==> config.mk <==
export PLATFORM = ihp-sg13g2
export DESIGN_NAME = fetch_buffer
export DESIGN_NICKNAME = d
export VERILOG_FILES = /design/src/rtl/fetch_buffer.sv
export SDC_FILE = /design/constraint.sdc
export NUM_CORES = 1
export LEC_CHECK = 0
export BUFFER_PORTS_ARGS = -buffer_cell sg13g2_buf_4
export CAP_MARGIN = 20
export CORE_MARGIN = 24
export CORE_UTILIZATION = 50
export CTS_BUF_LIST = sg13g2_buf_4
export DETAILED_ROUTE_END_ITERATION = 6
export GPL_ROUTABILITY_DRIVEN = 0
export PLACE_DENSITY = 0.75
export SETUP_SLACK_MARGIN = 0.5
export SLEW_MARGIN = 20
export SYNTH_ARGS = -nofsm -noshare
export SYNTH_HDL_FRONTEND = slang
export SYNTH_SLANG_ARGS = --single-unit
==> constraint.sdc <==
create_clock -name clk -period 3.6 [get_ports clk]
set_clock_uncertainty 0.15 [all_clocks]
set_input_delay 0.54 -clock clk [delete_from_list [all_inputs] [get_ports clk]]
set_output_delay 0.54 -clock clk [all_outputs]
set_load 0.05 [all_outputs]
==> src/rtl/fetch_buffer.sv <==
// fetch_buffer
//   Instruction fetch front end: accepts fetch addresses, issues one
//   instruction-memory read at a time and queues {pc, instruction} pairs
//   in a small circular buffer for the decoder.
//
// Ports
//   clk, rst            clock (rising edge), asynchronous active-high reset
//   pc_in/pc_valid      fetch address from the PC; pc_ready = accept
//   flush               branch redirect: drop queue and in-flight response
//   mem_req/mem_addr    instruction memory request, word-aligned address
//   mem_gnt             request taken when mem_req & mem_gnt
//   mem_rvalid/rdata    read response
//   instr_valid/instr/  queue head (combinational from storage)
//   instr_pc
//   instr_ready         head popped when instr_valid & instr_ready
module fetch_buffer #(
  parameter int PC_WIDTH = 32,
  parameter int DEPTH    = 4
) (
  input  logic                clk,
  input  logic                rst,
  input  logic [PC_WIDTH-1:0] pc_in,
  input  logic                pc_valid,
  output logic                pc_ready,
  input  logic                flush,
  output logic                mem_req,
  output logic [PC_WIDTH-1:0] mem_addr,
  input  logic                mem_gnt,
  input  logic                mem_rvalid,
  input  logic [31:0]         mem_rdata,
  output logic                instr_valid,
  output logic [31:0]         instr,
  output logic [PC_WIDTH-1:0] instr_pc,
  input  logic                instr_ready
);

  localparam int PTR_W = (DEPTH > 1) ? $clog2(DEPTH) : 1;
  localparam int CNT_W = PTR_W + 1;
  localparam logic [CNT_W-1:0] DEPTH_C = CNT_W'(DEPTH);

  localparam logic [1:0] IDLE = 2'd0;
  localparam logic [1:0] REQ  = 2'd1;
  localparam logic [1:0] WAIT = 2'd2;
  localparam logic [1:0] DROP = 2'd3;

  logic [1:0]          state;
  logic [1:0]          state_nxt;
  logic                drop_pend;
  logic                drop_pend_nxt;
  logic [PC_WIDTH-1:0] addr;
  logic [PTR_W-1:0]    wr_ptr;
  logic [PTR_W-1:0]    rd_ptr;
  logic [CNT_W-1:0]    count;
  logic [31:0]         data_mem [DEPTH];
  logic [PC_WIDTH-1:0] pc_mem   [DEPTH];
  logic                accept;
  logic                push;
  logic                pop;
  logic [1:0]          unused_pc_lsb;

  // Byte offset of the fetch address is irrelevant for word fetches.
  assign unused_pc_lsb = pc_in[1:0];

  // A new fetch is only taken when the memory port is free and a queue slot
  // is guaranteed, so a response can always be pushed without a full check.
  // A same-cycle pop deliberately does not free a slot for the accept.
  assign pc_ready    = !rst && (state == IDLE) && (count < DEPTH_C) && !flush;
  assign accept      = pc_valid && pc_ready;
  assign mem_req     = (state == REQ);
  assign mem_addr    = addr;
  assign instr_valid = (count != '0);
  assign instr       = data_mem[rd_ptr];
  assign instr_pc    = pc_mem[rd_ptr];
  assign push        = (state == WAIT) && mem_rvalid && !flush;
  assign pop         = instr_valid && instr_ready && !flush;

  // A flush while the request is still waiting for grant cannot withdraw it;
  // drop_pend remembers that its response must be thrown away.
  always_comb begin
    state_nxt     = state;
    drop_pend_nxt = drop_pend;
    case (state)
      IDLE: begin
        if (accept) state_nxt = REQ;
      end
      REQ: begin
        if (mem_gnt) begin
          state_nxt     = (flush || drop_pend) ? DROP : WAIT;
          drop_pend_nxt = 1'b0;
        end else if (flush) begin
          drop_pend_nxt = 1'b1;
        end
      end
      WAIT: begin
        if (mem_rvalid)  state_nxt = IDLE;
        else if (flush)  state_nxt = DROP;
      end
      DROP: begin
        if (mem_rvalid) state_nxt = IDLE;
      end
      default: state_nxt = IDLE;
    endcase
  end

  // Control state: FSM, request address, queue pointers and occupancy.
  always_ff @(posedge clk or posedge rst) begin
    if (rst) begin
      state     <= IDLE;
      drop_pend <= 1'b0;
      addr      <= '0;
      wr_ptr    <= '0;
      rd_ptr    <= '0;
      count     <= '0;
    end else begin
      state     <= state_nxt;
      drop_pend <= drop_pend_nxt;
      if (accept) addr <= {pc_in[PC_WIDTH-1:2], 2'b00};
      if (flush) begin
        wr_ptr <= '0;
        rd_ptr <= '0;
        count  <= '0;
      end else begin
        if (push) wr_ptr <= wr_ptr + PTR_W'(1);
        if (pop)  rd_ptr <= rd_ptr + PTR_W'(1);
        case ({push, pop})
          2'b10:   count <= count + CNT_W'(1);
          2'b01:   count <= count - CNT_W'(1);
          default: ;
        endcase
      end
    end
  end

  // Queue storage: data only, never reset; validity comes from count.
  always_ff @(posedge clk) begin
    if (push) begin
      data_mem[wr_ptr] <= mem_rdata;
      pc_mem[wr_ptr]   <= addr;
    end
  end

endmodule

Yosys cells after proc, flatten, opt, wreduce, memory -nomap -nowiden
Memory sizes are Yosys's and may differ from the RTL's.
Cells that the tools add are included.
{"block": "totals", "reg_bits": 40, "mem_bits_rw": 248, "in_bits": 71, "output_inout_bits": 99, "wordCells": 58, "mem_count": 2}
{"memory": "data_mem", "depth": 4, "word_bits": 32, "read_ports": 1, "rd_ports_with_merged_regs": 0, "wr": 1, "line_no": "54", "text": "logic [31:0] data_mem [DEPTH];"}
{"memory": "pc_mem", "depth": 4, "word_bits": 30, "read_ports": 1, "rd_ports_with_merged_regs": 0, "wr": 1, "line_no": "55", "text": "logic [PC_WIDTH-1:0] pc_mem [DEPTH];"}
{"block": "op_classes", "addsub": 4, "n_lt_le_gt_ge": 1, "eq_ne": 9, "n_mux": 17, "reduce_logical": 19}
{"operator": "2-bit 2-to-1 mux", "count": 9}
{"operator": "1-bit logical AND", "count": 8}
{"operator": "2-bit one-hot mux with 4 select lines", "count": 1}
{"operator": "2-bit == test (second input constant)", "count": 3}
{"operator": "3-bit one-hot mux with 2 select lines", "count": 1}
{"operator": "2-bit nonzero test", "count": 3}
{"operator": "3-bit nonzero test", "count": 2}
{"operator": "1-bit 2-to-1 mux", "count": 5}
{"operator": "2-bit by 1-bit adder with 2-bit output (second input constant)", "count": 2}
{"operator": "2-bit by 1-bit == test with 1-bit output (second input constant)", "count": 2}
{"operator": "2-bit != test (second input constant)", "count": 2}
{"operator": "4-bit AND reduction", "count": 1}
{"operator": "3-bit by 1-bit adder with 3-bit output (second input constant)", "count": 1}
{"operator": "3-bit less-than comparator (second input constant)", "count": 1}
{"operator": "3-bit 2-to-1 mux", "count": 1}
{"operator": "3-bit != test (second input constant)", "count": 1}
{"operator": "3-bit by 1-bit subtractor with 3-bit output (second input constant)", "count": 1}
{"operator": "1-bit logical NOT", "count": 2}
{"operator": "2-bit logical NOT", "count": 1}
{"operator": "2-bit by 1-bit != test with 1-bit output (second input constant)", "count": 1}
{"operator": "2-bit AND reduction", "count": 1}
{"operator": "1-bit logical OR", "count": 1}

Logic depth before layout (Yosys ltp)
Gate-level depths: netlist of run 1.
{"block": "logic_depth", "ltp_word": 7, "ltp_mapped": 7, "mapped_depth_nobuf": 4}

Worst setup path before layout of run 1
No wires, ideal clock.
{"block": "synth_path", "path_type": "input to register", "start": "in flush", "end": "reg state[0]", "arrival_time_ns": 1.615, "required_time_ns": 3.312, "setup_slack_ns": 1.697, "path_stages": 6, "n_path_buf": 2, "cell_sequence": "buf_16 or2_2 nor4_2 nand2_2 buf_8 a221oi_1"}
{"block": "synth_via", "elab_chain_cells": 5}
{"item": "from (decl)", "line_no": "25", "text": "input logic flush,"}
{"item": "1-bit logical NOT", "line_no": "67", "text": "assign pc_ready = !rst && (state == IDLE) && (count < DEPTH_C) && !flush;"}
{"item": "1-bit logical AND", "line_no": "67"}
{"item": "net pc_ready", "line_no": "24", "text": "output logic pc_ready,"}
{"item": "1-bit logical AND", "line_no": "68", "text": "assign accept = pc_valid && pc_ready;"}
{"item": "2-bit != test (no source line)"}
{"item": "4-bit AND reduction (no source line)"}
{"item": "to (signal assigned)", "line_no": "115", "text": "state <= state_nxt;"}
{"item": "to (decl)", "line_no": "46", "text": "logic [1:0] state;"}
The timed path passes the listed nets, and every way through them passes these cells. The select of a mux whose other input is x is not followed.
A chain may end at the register's enable or synchronous reset.

Worst setup path after layout of run 1
{"block": "layout_path", "start": "reg rd_ptr[0]", "end": "out instr_pc[28]"}
{"block": "layout_via", "elab_chain_cells": 1}
{"item": "from (decl)", "line_no": "52", "text": "logic [PTR_W-1:0] rd_ptr;"}
{"item": "from (signal assigned)", "line_no": "124", "text": "if (pop) rd_ptr <= rd_ptr + PTR_W'(1);"}
{"item": "memory 4 x 30 bit"}
{"item": "to (decl)", "line_no": "33", "text": "output logic [PC_WIDTH-1:0] instr_pc,"}
No other way between the ends.

==> results by group, run 1 <==
STA
  – Worst-margin pin slew: approximately 0.76 ns
  – Post-route minimum period: 2.51 ns
  – Max-fanout violation count: 0
  – Setup repair after global routing missed its margin: false
  – Final Hold Fails: 0
  – Tcrit/Tclk final: 69.8%
  – Fin. max-slew vios: 0
  – Final setup fails: 0
  – Relative slew slack: 69.5%
  – Fin Setup TNS: 0 ns
  – Peak Freq: 398 MHz

Final layout
  – Finished Cell Area: 27800 um2
  – Share of cells above drive strength 1: between 15 and 20%
  – Layout Cells excl Fill: approximately 1300
  – Number of fill cells: 2046
  – P&R area growth vs syn: 22.5%
  – FF+latch area: 14100 um2
  – Antenna diodes: 0
  – Fin nets: 1300
  – Finished Core Util: 62.8%
  – Multi-input logic area: 7920 um2

Worst setup path
  – Buf+Inv Stages, Crit Path: 3
  – Critical Path Start Type: register
  – Slowest cell on crit path: buf_1
  – CP max stage delay: 0.36 ns
  – Cell breakdown of the critical path: buf_2, buf_1, mux4_1, buf_4
  – Critical Path Sink Type: primary output
  – Kind of cell adding the most delay to the critical path: buffers and inverters
  – Crit path max fanout: 8
  – Worst Path Arrival: between 1.5 and 2 ns
  – Critical path required time: 2.91 ns
  – Crit Path Class: reg -> out

Floorplan
  – # Taps: 0
  – Die X: approximately 260 um
  – Num ports: 170
  – Core footprint: about 44000 um2
  – Row count: 55
  – Initial Util: 51.3%
  – Die area: 68200 um2
  – Die height: roughly 260 um

Drt
  – Total length of routed wires: 38.3 mm
  – Avg WL per Cell: about 31 um
  – DR vias/cell: 5.48
  – Metal4 wire len: 211 um
  – Initial DRC count: 249
  – Wire length on Metal3: 16.8 mm
  – WL Metal2: 21.2 mm
  – DRC: 0
  – Via count: 6870
  – First-pass DRT Iterations: 4
  – Final antenna-violating net count: 0

GRT
  – Routing usage on Metal3: 11.6%
  – Gr usage total: approximately 7.3%
  – Vias in the first global route: 7817
  – Largest net degree at the start of global routing: 9
  – Initial antenna violation count: 0
  – Grt ovf: 0
  – GR Util Metal2: 18.1%
  – First-pass GRT wire length: between 50 and 60 mm
  – GRT busiest layer: Metal2
  – Grt Metal4 use: 0%

Clock tree
  – Post-CTS setup buffer count: 0
  – Skew-Pair Late Insertion Delay: roughly 0.4 ns
  – Clock buffer depth: 3
  – Root Buffer: buf_4
  – CTS hold repair buffers: 0
  – Clock sink count: 288
  – Clock-pin slew on the worst setup and hold paths: 0.05 ns
  – CTS tree: done
  – Post-cts resize count: 0
  – H-tree level count: 3
  – Number of buffers created by CTS: 59

Synthesis
  – YS warnings: 1
  – Cells after Synth: about 740
  – Top FF cell, synth: dfrbpq_1
  – FF+latch count, synth: 288
  – Sequential area share after synthesis: 62.1%
  – Post-Syn Area: 22700 um2
  – Yosys cell types: 33
  – Syn Area/Cell: just over 30 um2

Pwr
  – Internal: 0.00733 W
  – Sw Ratio: 25.8%
  – Combinational Power Share: approximately 28%
  – Switching power: 0.00255 W
  – Pwr dens: between 300 and 400 nW/um2
  – Clock share of power: 14.5%
  – Final Power: 0.00988 W
  – Static leakage: 1220 nW
  – Peak supply drop: roughly 2.4 mV
  – Share of power burned in registers: 57.4%

Place
  – Port Buf Inserts: 163
  – Cell Area, Placed: 26800 um2
  – Placed Cells: between 1000 and 1500
  – DP HPWL: 29.3 mm

Status
  – Status: finished clean

Flow run
  – Max-cap violations: 0

Min path
  – Worst Hold Class: reg -> reg
## area by class of cell
class,instances,share of cell area [%]
flip-flops and latches,288,50.7
multi-input cells,390,28.5
repair buffers,234,10.4
tie cells,252,6.57
clock buffers,65,3.39
clock inverters,21,0.430
inverters,4,0.0847
## worst min-delay path: stages (launching register included)
cell and delay (ns):
dfrbpq_1 0.19, a21oi_1 0.04, nor2b_1 0.03
## stage by stage
step                setup slack (ns)  hold WS [ns]
CTS                            0.998         0.140
floorplan                       1.70         0.112
global placement                1.17         0.128
detailed placement              1.14         0.126
global route                   0.908         0.125
finish                          1.09         0.137
## cell usage in the layout, fill, tap and decap left out, types with 6 or more instances in the layout
| cell type | count |
|---|---|
| buf_1 | 65 |
| buf_2 | 6 |
| buf_4 | 228 |
| dfrbpq_1 | 288 |
| inv_1 | 21 |
| mux2_1 | 277 |
| mux4_1 | 62 |
| nand2_1 | 6 |
| nor2_1 | 10 |
| tiehi | 248 |
## registers in the layout (all words and copies together) (netlist names)
name	count
rd_ptr	2
mem_addr	30
drop_pend	1
state	2
count	3
data_mem	128
wr_ptr	2
pc_mem	120
## logic make-up after synthesis
logic type / after synthesis / synth area share, %
AOI/OAI and AO/OA: 7 / 0.319
xor gates and xnor gates: 6 / 0.383
buffers and inverters: 59 / 3.03
DFF: 288 / 62.1
muxes: 340 / 32.6
other: 2 / 0.0639
and+or+nand+nor: 37 / 1.55
## power groups by stage
stage               combinational [W]  clock [W]  sequential (W)
floorplan                     0.00168          0         0.00585
global placement              0.00280          0         0.00571
detailed placement            0.00281          0         0.00574
CTS                           0.00283    0.00146         0.00568
global route                  0.00293    0.00158         0.00574
finish                        0.00278    0.00143         0.00567
## worst paths after layout
path,from,end,slack (ns),cells past startpoint
setup reg to reg,state[0],pc_mem[2][3],1.57,6
hold reg to reg,drop_pend,drop_pend,0.14,2
hold / removal,drop_pend,drop_pend,0.14,2
max in group asynchronous,rst,mem_addr[27],2.43,4
min in group asynchronous,rst,count[2],0.33,2
setup / recovery,rd_ptr[0],instr_pc[28],1.09,4
## cells in the mapped netlist, types with 3 or more instances
cell      number  area (um2)
a21oi_1        4        36.3
mux4_1        62        2360
nor2_1        10        72.6
dfrbpq_1     288       14100
or3_1          3        38.1
buf_2         18         163
buf_4         20         290
nand2_1        6        43.5
xnor2_1        4        58.1
inv_1          3        16.3
buf_8          3        70.8
buf_1         13        94.3
nand4_1        3        32.7
mux2_1       277        5030
nand3_1        3        27.2
## layer usage
layer / vias to the layer above / part of all wire [%]
Metal3: 29 / 44
Metal4: 0 / 0.55
Metal5: - / 0
Metal1: 3799 / -
Metal2: 3042 / 55
Power figures use the tool's default switching activity.
==> run 2, diff against run 1 <==
==> constraint.sdc (replaced) <==
create_clock -name clk -period 2.5 [get_ports clk]
set_clock_uncertainty 0.15 [all_clocks]
set_input_delay 0.375 -clock clk [delete_from_list [all_inputs] [get_ports clk]]
set_output_delay 0.375 -clock clk [all_outputs]
set_load 0.05 [all_outputs]
==> run 2 against run 1 <==
Net effect:
- combinational power up 48%
- clock power is 47% higher
- sequential power grew 44%
- die area is the same
- total power up 46%
- critical endpoint is now pc_ready
- highest routed layer is now Metal5
==> results by group, run 2 (synthesized netlist as in run 1, its figures left out) <==
Place
  – Pre-CTS WS: 0.654 ns (-0.490 ns)
  – DP HPWL: 29.2 mm (-0.21%)
  – Cell Area, Placed: 26800 um2 (+0.17%)
  – Port Buf Inserts: 163 (unchanged)

Floorplan
  – Die area: 68200 um2 (unchanged)
  – Die height: 261 um (unchanged)
  – Die X: 261 um (unchanged)
  – Row count: 55 (unchanged)
  – Num ports: 170 (unchanged)
  – Core footprint: 44300 um2 (unchanged)
  – # Taps: 0 (unchanged)
  – Initial Util: 51.3% (unchanged)

Drt
  – Avg WL per Cell: 29.0 um (-4.9%)
  – Final antenna-violating net count: 0 (unchanged)
  – DRC: 0 (unchanged)
  – Wire length on Metal3: 16.9 mm (+0.52%)
  – DR vias/cell: 5.32 (-2.9%)
  – First-pass DRT Iterations: 4 (unchanged)
  – Top Metal Used: Metal5
  – Total length of routed wires: 38.9 mm (+1.5%)
  – Via count: 7125 (+3.7%)
  – WL Metal2: 21.8 mm (+2.6%)
  – Initial DRC count: 218 (-12%)
  – Metal4 wire len: 152 um (-28%)

Worst setup path
  – Slowest cell on crit path: dlygate4sd3_1
  – Crit path max fanout: 5 (-3)
  – Cell breakdown of the critical path: dlygate4sd3_1, buf_4, or2_2, nor4_2, buf_4
  – Critical Path Start Type: primary input
  – CP dominant cell by count: buf_4
  – Critical path required time: 1.98 ns (-0.93 ns)
  – Critical Path Sink Type: primary output
  – Crit Path Class: in -> out
  – Worst Path Arrival: 1.40 ns (-0.42 ns)
  – CP max stage delay: 0.39 ns (+0.03 ns)

STA
  – Worst-margin pin slew: 0.354 ns (-0.410 ns)
  – Setup repair after global routing missed its margin: true
  – Fin. max-slew vios: 0 (unchanged)
  – Peak Freq: 521 MHz
  – Max-fanout violation count: 0 (unchanged)
  – Final Hold Fails: 0 (unchanged)
  – Tcrit/Tclk final: 76.8%
  – Post-route minimum period: 1.92 ns
  – Fin Setup TNS: 0 ns (unchanged)
  – Final WS setup: 0.580 ns (-0.507 ns)
  – Final setup fails: 0 (unchanged)
  – Relative slew slack: 85.9% (+16 points)

GRT
  – Vias in the first global route: 7892 (+0.96%)
  – Gr usage total: 7.35% (+0.084 points)
  – Initial antenna violation count: 0 (unchanged)
  – Grt ovf: 0 (unchanged)
  – Largest net degree at the start of global routing: 9 (unchanged)
  – First-pass GRT wire length: 58.2 mm (+1.1%)

Final layout
  – Finished Cell Area: 29100 um2 (+4.6%)
  – Antenna diodes: 0 (unchanged)
  – Most frequent cells in the layout: 286 x dfrbpq_1, 277 x mux2_1, 248 x tiehi, 233 x buf_4, 66 x dlygate4sd3_1
  – Fin nets: 1373 (+5.6%)
  – Share of cells above drive strength 1: 19.9% (+0.49 points)
  – Top reg by flops: data_mem
  – Most common cell after layout, fill and taps aside: dfrbpq_1
  – Largest register FFs: 128 (unchanged)
  – P&R area growth vs syn: 28.1%

Clock tree
  – Skew-Pair Late Insertion Delay: 0.39 ns (about the same)
  – Clock sink count: 288 (unchanged)
  – Number of buffers created by CTS: 59 (unchanged)
  – Clock-pin slew on the worst setup and hold paths: 0.05 ns (about the same)
  – H-tree level count: 3 (unchanged)
  – Clock buffer depth: 3 (unchanged)
  – CTS tree: done
  – Root Buffer: buf_4

Pwr
  – Clock share of power: 14.6% (about the same)
  – Share of power burned in registers: 56.8% (-0.6 points)
  – Internal: 0.0107 W (+45%)
  – Peak supply drop: 7.77 mV (+220%)
  – Switching power: 0.00371 W (+46%)
  – Pwr dens: 494 nW/um2 (+39%)
  – Static leakage: 1170 nW (-3.9%)
  – Final Power: 0.0144 W (+46%)
  – Sw Ratio: 25.8% (+0.040 points)
  – Combinational Power Share: 28.6% (+0.5 points)

Min path
  – Worst Hold Class: in -> reg

Status
  – Status: finished clean

Flow run
  – Max-cap violations: 0 (unchanged)
## run 2: cell types whose count changed in the layout (fill, tap and decap cells not counted), sizes merged
cell and change:
dlygate4sd3 +66, inv +12, buf +7
## run 2: critical path, delay by kind of cell
kind	cells	cell delay (ns)
buffers and inverters	3	0.69
AND/OR/NAND/NOR	2	0.32
## run 2: stage by stage
stage	cells	hold WS (ns)	utilization (%)
floorplan	989	0.112	-
global placement	1173	0.133	60.5
detailed placement	1173	0.133	60.5
CTS	1288	0.000340	63.8
global route	1339	0.0651	65.7
finish	1339	0.100	65.7
## run 2: worst paths after layout
kind	start	end	slack (ns)	cells after the start
max	flush	pc_ready	0.58	5
min	mem_gnt	state[0]	0.10	4
max reg2reg	state[1]	data_mem[0][18]	0.83	7
min reg2reg	data_mem[3][3]	data_mem[3][3]	0.17	1
max in group asynchronous	rst	mem_addr[16]	1.50	4
min in group asynchronous	rst	count[1]	0.20	2
## run 2: power groups by stage
| stage | Sequential, W | Clock [W] | Combinational, W |
|---|---|---|---|
| global placement | 0.00823 | 0 | 0.00403 |
| detailed placement | 0.00827 | 0 | 0.00406 |
| floorplan | 0.00842 | 0 | 0.00243 |
| global route | 0.00827 | 0.00232 | 0.00435 |
| CTS | 0.00818 | 0.00214 | 0.00411 |
| finish | 0.00816 | 0.00210 | 0.00412 |
## run 2: final cells by class
cell class	instances	area (um2)
clock buffers	65	943
clock inverters	33	201
fillers	1960	15200
inverters	4	23.6
multi-input cells	390	7920
flip-flops and latches	288	14100
tie cells	252	1830
repair buffers	307	4090
## run 2: what timing repair did
item	in CTS	in global routing
gates resized for setup	12	8
setup buffers	0	2
endpoints found under the setup margin	58	45
pin swaps	0	0
endpoints found under the hold margin	16	134
hold buffers	17	49
## run 2: per-layer routing
layer / GRT usage, % / up-vias
Metal1: - / 3959
Metal2: 18.2 / 3117
Metal3: 11.8 / 47
Metal4: 0 / 2
Metal5: 0 / -
